$ cat config.mk
export PLATFORM = ihp-sg13g2
export DESIGN_NAME = hog_frame_ctrl
export DESIGN_NICKNAME = d
export VERILOG_FILES = /design/src/rtl/hog_frame_ctrl.sv
export SDC_FILE = /design/constraint.sdc
export NUM_CORES = 1
export LEC_CHECK = 0
export BUFFER_PORTS_ARGS = -buffer_cell sg13g2_buf_2
export CORE_MARGIN = 20
export CORE_UTILIZATION = 40
export DETAILED_ROUTE_END_ITERATION = 10
export GPL_TIMING_DRIVEN = 0
export PLACE_DENSITY_LB_ADDON = 0.12
export SYNTH_ARGS = -nofsm -noshare
export SYNTH_HDL_FRONTEND = slang
export SYNTH_SLANG_ARGS = --single-unit
$ cat constraint.sdc
create_clock -name aclk -period 1.4 [get_ports aclk]
set_input_delay 0 -clock aclk [delete_from_list [all_inputs] [get_ports aclk]]
set_output_delay 0 -clock aclk [all_outputs]
set_load 0.01 [all_outputs]
$ cat src/rtl/hog_frame_ctrl.sv
// Frame-level sequencer for the HOG pipeline: start/ready handshake, one frame of
// pixel metering, end-of-frame finish pulse, completion/timeout tracking and frame stats.
module hog_frame_ctrl #(
  parameter int unsigned     IMAGE_SIZE = 18495,
  parameter int unsigned     PIX_CNT_W  = 15,
  parameter int unsigned     TO_W       = 24,
  parameter logic [TO_W-1:0] TIMEOUT    = 24'd4000000
) (
  input  logic        aclk,
  input  logic        arest_n,
  input  logic        start,
  input  logic        abort,
  output logic        busy,
  output logic        done,
  output logic        done_sticky,
  output logic        err_timeout,
  output logic [15:0] frame_cnt,
  output logic [31:0] cycle_cnt,
  input  logic [7:0]  s_p,
  input  logic        s_p_valid,
  output logic        s_p_ready,
  input  logic        hog_ready,
  input  logic        histogram_done,
  input  logic        write_feature_done,
  output logic [7:0]  p,
  output logic        p_valid,
  output logic        finish
);

  localparam logic [2:0] ST_IDLE     = 3'd0;
  localparam logic [2:0] ST_WAIT_RDY = 3'd1;
  localparam logic [2:0] ST_STREAM   = 3'd2;
  localparam logic [2:0] ST_FLUSH    = 3'd3;
  localparam logic [2:0] ST_WRITE    = 3'd4;
  localparam logic [2:0] ST_DONE     = 3'd5;

  localparam logic [PIX_CNT_W-1:0] LAST_PIX = PIX_CNT_W'(IMAGE_SIZE);
  localparam logic [TO_W-1:0]      TO_LAST  = TIMEOUT - TO_W'(1);

  function automatic logic [31:0] sat_inc32(input logic [31:0] v);
    return (v == 32'hFFFF_FFFF) ? v : v + 32'd1;
  endfunction

  logic [2:0]           state_q, state_d;
  logic [PIX_CNT_W-1:0] pix_cnt_q, pix_cnt_d;
  logic [TO_W-1:0]      to_cnt_q, to_cnt_d;
  logic [31:0]          cyc_q, cyc_d;
  logic [7:0]           p_q, p_d;
  logic                 p_valid_q, p_valid_d;
  logic                 last_q, last_d;
  logic                 finish_q, finish_d;
  logic                 done_q, done_d;
  logic                 done_sticky_q, done_sticky_d;
  logic                 err_q, err_d;
  logic [15:0]          frame_cnt_q, frame_cnt_d;
  logic [31:0]          cycle_cnt_q, cycle_cnt_d;

  logic beat_s, abort_s, accept_s, to_run_s, to_hit_s;

  // Next-state, counters and output-register inputs
  always_comb begin
    beat_s   = s_p_valid && (state_q == ST_STREAM);
    abort_s  = abort && (state_q != ST_IDLE);
    accept_s = start && !abort && (state_q == ST_IDLE);
    to_run_s = (state_q == ST_WAIT_RDY) || (state_q == ST_FLUSH) || (state_q == ST_WRITE);
    to_hit_s = to_run_s && (to_cnt_q == TO_LAST);

    state_d       = state_q;
    pix_cnt_d     = pix_cnt_q;
    cyc_d         = cyc_q;
    p_d           = p_q;
    p_valid_d     = beat_s;
    done_d        = 1'b0;
    done_sticky_d = done_sticky_q;
    err_d         = err_q;
    frame_cnt_d   = frame_cnt_q;
    cycle_cnt_d   = cycle_cnt_q;

    // Abort overrides every other transition, including a same-cycle start.
    if (abort_s) begin
      state_d = ST_IDLE;
    end else begin
      case (state_q)
        ST_IDLE: begin
          if (accept_s) state_d = ST_WAIT_RDY;
          else          state_d = ST_IDLE;
        end
        ST_WAIT_RDY: begin
          if (hog_ready) begin
            state_d = ST_STREAM;
          end else if (to_hit_s) begin
            state_d = ST_IDLE;
            err_d   = 1'b1;
          end else begin
            state_d = ST_WAIT_RDY;
          end
        end
        ST_STREAM: begin
          if (beat_s && (pix_cnt_q == LAST_PIX)) state_d = ST_FLUSH;
          else                                   state_d = ST_STREAM;
        end
        ST_FLUSH: begin
          if (histogram_done) begin
            state_d = ST_WRITE;
          end else if (to_hit_s) begin
            state_d = ST_IDLE;
            err_d   = 1'b1;
          end else begin
            state_d = ST_FLUSH;
          end
        end
        ST_WRITE: begin
          if (write_feature_done) begin
            state_d = ST_DONE;
          end else if (to_hit_s) begin
            state_d = ST_IDLE;
            err_d   = 1'b1;
          end else begin
            state_d = ST_WRITE;
          end
        end
        ST_DONE: state_d = ST_IDLE;
        default: state_d = ST_IDLE;
      endcase
    end

    if ((state_d != state_q) || !to_run_s) to_cnt_d = '0;
    else                                   to_cnt_d = to_cnt_q + TO_W'(1);

    // The frame's cycle count starts at 1 in the WAIT_RDY cycle following start.
    if (accept_s) begin
      pix_cnt_d     = '0;
      cyc_d         = 32'd1;
      done_sticky_d = 1'b0;
      err_d         = 1'b0;
    end else if (state_q != ST_IDLE) begin
      cyc_d = sat_inc32(cyc_q);
    end else begin
      cyc_d = cyc_q;
    end

    if (beat_s) begin
      pix_cnt_d = pix_cnt_q + PIX_CNT_W'(1);
      p_d       = s_p;
    end else begin
      p_d       = p_q;
    end

    last_d   = beat_s && (pix_cnt_q == LAST_PIX) && !abort_s;
    finish_d = last_q && !abort_s;

    if ((state_q == ST_WRITE) && (state_d == ST_DONE)) begin
      done_d        = 1'b1;
      done_sticky_d = 1'b1;
      frame_cnt_d   = frame_cnt_q + 16'd1;
      cycle_cnt_d   = sat_inc32(cyc_q);
    end else begin
      frame_cnt_d   = frame_cnt_q;
    end
  end

  // State and output registers
  always_ff @(posedge aclk or negedge arest_n) begin
    if (!arest_n) begin
      state_q       <= ST_IDLE;
      pix_cnt_q     <= '0;
      to_cnt_q      <= '0;
      cyc_q         <= 32'd0;
      p_q           <= 8'd0;
      p_valid_q     <= 1'b0;
      last_q        <= 1'b0;
      finish_q      <= 1'b0;
      done_q        <= 1'b0;
      done_sticky_q <= 1'b0;
      err_q         <= 1'b0;
      frame_cnt_q   <= 16'd0;
      cycle_cnt_q   <= 32'd0;
    end else begin
      state_q       <= state_d;
      pix_cnt_q     <= pix_cnt_d;
      to_cnt_q      <= to_cnt_d;
      cyc_q         <= cyc_d;
      p_q           <= p_d;
      p_valid_q     <= p_valid_d;
      last_q        <= last_d;
      finish_q      <= finish_d;
      done_q        <= done_d;
      done_sticky_q <= done_sticky_d;
      err_q         <= err_d;
      frame_cnt_q   <= frame_cnt_d;
      cycle_cnt_q   <= cycle_cnt_d;
    end
  end

  assign busy        = (state_q != ST_IDLE);
  assign s_p_ready   = (state_q == ST_STREAM);
  assign done        = done_q;
  assign done_sticky = done_sticky_q;
  assign err_timeout = err_q;
  assign frame_cnt   = frame_cnt_q;
  assign cycle_cnt   = cycle_cnt_q;
  assign p           = p_q;
  assign p_valid     = p_valid_q;
  assign finish      = finish_q;

endmodule

# ---- Yosys cells after proc, flatten, opt, wreduce, memory -nomap -nowiden
# Cells that the tools add are included.
dict set report classes {
  eq_ne 13
  n_reduce_logical 22
  n_mux 26
  n_div 0
  bitwise 0
  mul 0
  order_cmp 0
  add_sub_neg 4
  n_shift 0
}
# op n
set op_table {}
lappend op_table {{$mux W32} 3}
lappend op_table {{$add A32 B1 Y32 const B} 1}
lappend op_table {{$eq A32 B32 Y1 const B} 1}
lappend op_table {{$mux W15} 2}
lappend op_table {{$add A24 B1 Y24 const B} 1}
lappend op_table {{$eq A24 B22 Y1 const B} 1}
lappend op_table {{$mux W24} 1}
lappend op_table {{$add A16 B1 Y16 const B} 1}
lappend op_table {{$add A15 B1 Y15 const B} 1}
lappend op_table {{$eq A15 B15 Y1 const B} 1}
lappend op_table {{$pmux W3 S5} 1}
lappend op_table {{$mux W1} 12}
lappend op_table {{$mux W3} 4}
lappend op_table {{$logic_and A1 B1 Y1} 9}
lappend op_table {{$ne A3 B3 Y1 const B} 3}
lappend op_table {{$eq A3 B2 Y1 const B} 2}
lappend op_table {{$eq A3 B3 Y1 const B} 2}
lappend op_table {{$reduce_bool A2 Y1} 3}
lappend op_table {{$reduce_and A5 Y1} 1}
lappend op_table {{$mux W2} 2}
lappend op_table {{$reduce_bool A4 Y1} 1}
lappend op_table {{$eq A3 B1 Y1 const B} 1}
lappend op_table {{$logic_not A1 Y1} 3}
lappend op_table {{$logic_not A3 Y1} 1}
lappend op_table {{other kinds (5)} 7}
dict set report word_totals {
  romBits 0
  reg_bits 136
  in_bits 16
  memories 0
  latch_bits 0
  word_cells 78
  ramBits 0
}

# ---- Depth between registers and ports, before layout
dict set report depth {
  depth_word 11
  mapped_depth 10
  mapped_depth_nobuf 7
}

# ---- Worst setup path after synthesis
# No wires, ideal clock.
dict set report synth_path {
  path_type {register to register}
  startpoint {register to_cnt_q[10]}
  endpoint {register to_cnt_q[2]}
  synth_period_minus_slack_ns 1.495
  path_buffers 3
  setup_slack_ns -0.095
  t_arrival_ns 1.377
  stages_incl_launch_ff 10
  setup_time_ns 0.118
  path_cell_list {dfrbpq_1 > buf_2 > or4_1 > nor4_1 > nand4_1 > a221oi_1 > or3_1 > buf_8 > buf_8 > and3_1}
}
dict set report synth_between {
  elab_chain_cells 9
}
# element line
set synth_rtl {}
lappend synth_rtl {{start: declaration} 46} ;# logic [TO_W-1:0] to_cnt_q, to_cnt_d;
lappend synth_rtl {{start signal: assignment} 181} ;# to_cnt_q <= to_cnt_d;
lappend synth_rtl {{$eq A24 B22 Y1 (*)} 66} ;# to_hit_s = to_run_s && (to_cnt_q == TO_LAST);
lappend synth_rtl {{$logic_and A1 B1 Y1 (*)} 66}
lappend synth_rtl {{$mux W2, or another cell as far along} 105} ;# end else if (to_hit_s) begin
lappend synth_rtl {{$mux W3, or another cell as far along} 103} ;# if (histogram_done) begin
lappend synth_rtl {{$pmux W3 S5 (*)} 83} ;# case (state_q)
lappend synth_rtl {{$mux W3 (*)} 80} ;# if (abort_s) begin
lappend synth_rtl {{$ne A3 B3 Y1 (*)} 127} ;# if ((state_d != state_q) || !to_run_s) to_cnt_d = '0;
lappend synth_rtl {{$logic_or A1 B1 Y1 (*)} 127}
lappend synth_rtl {{$mux W24 (*)} 127}
lappend synth_rtl {{via to_cnt_d[2]} 46}
# Mark *: on every way through the listed nets, which the timed path passes. The rest lies on a longest branch.
# A chain may end at the register's enable or synchronous reset.

# ---- Final worst setup path
dict set report layout_path {
  startpoint {register to_cnt_q[0]}
  endpoint {register to_cnt_q[20]}
}
dict set report layout_between {
  elab_chain_cells 9
}
# element line
set layout_rtl {}
lappend layout_rtl {{$eq A24 B22 Y1} 66}
lappend layout_rtl {{$logic_and A1 B1 Y1} 66}
lappend layout_rtl {{$mux W2, or another cell as far along} 105}
lappend layout_rtl {{$mux W3, or another cell as far along} 103}
lappend layout_rtl {{$pmux W3 S5} 83}
lappend layout_rtl {{$mux W3} 80}
lappend layout_rtl {{$ne A3 B3 Y1} 127}
lappend layout_rtl {{$logic_or A1 B1 Y1} 127}
lappend layout_rtl {{$mux W24 (*)} 127}
lappend layout_rtl {{via to_cnt_d[20]} 46}
# Marks and branches as above.

==> impl_results.md <==
- Final setup viols: 41
- Post-layout nets: 1,045
- Dpl cells: 848
- Fmax: between 600 and 700 MHz
- Critical R2R Capture: to_cnt_q[20]$_DFF_PN0_
- Gr usage total: 7.69%
- Proportion of layout cells with a drive suffix above 1: 27.0%
- Antenna cells: 0
- Crit path cell chain: buf_8 > nand4_1 > buf_2 > nor2_2 > nand4_1 > buf_2 > a221oi_1 > buf_2 > o21ai_1 > buf_2 > buf_8 > buf_16 > and3_1
- Syn_area_per_cell: 17.5 µm²
- Register area: 6710 µm²
- Fin crit period: 1.65 ns
- Initial antenna violation count: 0
- # Taps: 0
- First-pass GRT wire length: about 42,000 µm
- FF-to-FF Start: to_cnt_q[0]$_DFF_PN0_
- Seq/Total Area, Yosys: 53.1%
- Final hold slack: about 0.016 ns
- Final period utilization: 118%
- Max-slew violations: 0
- CTS Buffer Depth: 3
- First drt pass iteration count: 4
- Top cell by count, worst path: buf_2
- Core Box Area: 30,700 µm²
- RD Place Congestion: 0.547
- Post-DR vias/cell: 6.08
- CP Class: flop to flop
- Top FF cell, synth: dfrbpq_1
- Leak Pwr: 0.978 µW
- Run status: finished, violations left
- Final hold violation count: 0
- Filler Cell Count: 1,618
- Finished Layout Cells: 1,035
- # clock sinks: 136
- Distinct cells, synth: 33
- Violated checks: max-fanout violations, negative setup slack
- Yosys warnings: 1
- Full die area: 47,200 µm²
- Hpwl dp: 19,000 µm
- Maximum VDD drop: 0.0144 V
- Starting Density: 40.9%
- Max-fanout violation count: 1
- TritonCTS buffer count: 49
- Worst-case reg-to-reg path depth: 13
- Flops & latches, synth: 136
- PortBufs: 77
- Critical path arrival: approximately 1.9 ns
- Required @ worst endpoint: roughly 1.7 ns
- Syn Nets: 734
- H-tree levels: 5
- Final Skew: 0.00590 ns
- Hold crit path type: primary input to async pin
- Worst-skew pair later-pin latency: 0.37 ns
- Slowest CP cell: dfrbpq_1
- Commonest non-fill, non-tap cell in the layout: buf_1
- CTS tree: done
- Vias post-DR: 6,288
- Final setup margin: -0.249 ns
- Nature of the critical path startpoint: flop
- Die Y-Extent: approximately 220 µm
- Initial DRC count: 352
- Root buf cell: buf_8
- Routed wire length: 27,800 µm
- Worst path max stage delay: about 0.19 ns
- Placement-stage cell area: 13,700 µm²
- Cell Area, Synth: 12,600 µm²
- Multi-input gate area: 5370 µm²
- Most frequent cells in the layout: buf_1, dfrbpq_1, buf_2
- Pwr dens: 759 nW/µm²
- Number of nets with antenna violations after routing: 0
- Site row count: 46
- # Max-Cap Violations: 0
- Wire length per cell: 26.8 µm
- Gr ovfl total: 0
- Area Overhead vs Synth: 38.3%
- Number of global-route vias before repair: 6,431
- Die W: 217 µm
- Post-Synthesis Cells: approximately 700
- Slew HR: 84.4%
- # DRC: 0
- Ports: 79
- Fin area: 17,400 µm²
- RSZ-0062 raised after global routing: true
- Crit path max fanout: 8
- Largest net degree at the start of global routing: 17
- Crit. End Element: flop
- Worst Tran Pin Value: 0.392 ns
- Clock Pin Slew Worst Setup and Hold Paths: 0.03 ns
- R2r setup slk: -0.25 ns
logic make-up after synthesis:
logic type | share of synthesized area, %
compound gates | 11.2
xor+xnor | 6.94
buf+inv | 6.01
flops | 53.1
mux | 1.88
simple gates | 20.9
cells in the mapped netlist (18+ instances only):
| master | n | area share [%] |
|---|---|---|
| nand4_1 | 28 | 2.4 |
| a21o_1 | 18 | 1.8 |
| xnor2_1 | 41 | 4.7 |
| nand2_1 | 39 | 2.3 |
| nor3_1 | 24 | 1.7 |
| nand3_1 | 39 | 2.8 |
| a21oi_1 | 44 | 3.2 |
| xor2_1 | 19 | 2.2 |
| and2_1 | 19 | 1.4 |
| inv_1 | 35 | 1.5 |
| buf_1 | 36 | 2.1 |
| dfrbpq_1 | 136 | 53 |
| and3_1 | 38 | 3.8 |
| nor2_1 | 44 | 2.5 |
| o21ai_1 | 53 | 3.8 |
registers in the layout, summed over array words and instances, names as in the netlist:
register     count
state_q          3
err_timeout      1
last_q           1
finish           1
p_valid          1
cycle_cnt       32
done             1
cyc_q           32
frame_cnt       16
p                8
pix_cnt_q       15
to_cnt_q        24
done_sticky      1
worst max path at each step:
stage                           start                        end  slack, ns  cells after the start
2_1_floorplan  to_cnt_q[10]$_DFF_PN0_      to_cnt_q[2]$_DFF_PN0_      -0.08                      9
3_3_place_gp                  arest_n  frame_cnt[11]$_DFFE_PN0P_      -0.59                      1
3_5_place_dp     state_q[2]$_DFF_PN0_  pix_cnt_q[10]$_DFFE_PN0P_      -0.76                     14
4_1_cts        to_cnt_q[15]$_DFF_PN0_     to_cnt_q[21]$_DFF_PN0_      -0.23                     10
5_1_grt         to_cnt_q[0]$_DFF_PN0_      to_cnt_q[3]$_DFF_PN0_      -0.39                     13
6_report        to_cnt_q[0]$_DFF_PN0_     to_cnt_q[20]$_DFF_PN0_      -0.25                     13
per-stage QoR:
stage | setup WS (ns) | total power [µW] | utilization (%) | setup TNS [ns]
finish | -0.249 | 13200 | 56.6 | -6.05
global route | -0.390 | 13700 | 56.6 | -11.73
CTS | -0.225 | 13100 | 54.9 | -5.10
detailed placement | -0.761 | 7590 | 44.6 | -59.05
global placement | -0.585 | 7490 | 43.3 | -99.05
floorplan | -0.0840 | 6840 | - | -1.74
per-layer routing:
metal / vias to the layer above / wire, µm / global-route usage, %
Metal3: 126 / 12500 / 12.4
Metal4: 0 / 857 / 0.438
Metal1: 3245 / - / -
Metal5: - / 0 / 0
Metal2: 2917 / 14500 / 18.6
cell type report:
| class | instances | share of cell area, % |
|---|---|---|
| repair buffers | 282 | 17.0 |
| plain buffers | 39 | 3.26 |
| multi-input cells | 486 | 30.9 |
| clock buffers | 49 | 8.66 |
| clock inverters | 8 | 0.251 |
| flip-flops and latches | 136 | 38.6 |
| inverters | 35 | 1.24 |
critical path, delay by kind of cell (launching register included):
kind / cells / cell delay (ns)
buffers and inverters: 7 / 0.72
and+or+nand+nor: 4 / 0.40
AOI/OAI and AO/OA: 2 / 0.24
DFF: 1 / 0.19
repair_timing:
| action | 4_1_cts | 5_1_grt |
|---|---|---|
| pin swaps | 41 | 53 |
| setup buffers | 100 | 54 |
| gates resized for setup | 133 | 62 |
| hold buffers | 15 | 0 |
| gates cloned | 0 | 0 |
| setup endpoints to repair | 132 | 111 |
| hold endpoints to repair | 12 | 0 |
power by group:
part	total, µW	internal (µW)	switching (µW)
sequential	6030	5860	172
clock	4830	3400	1430
combinational	2320	1280	1040
total	13200	10500	2640
Power figures use the tool's default switching activity.
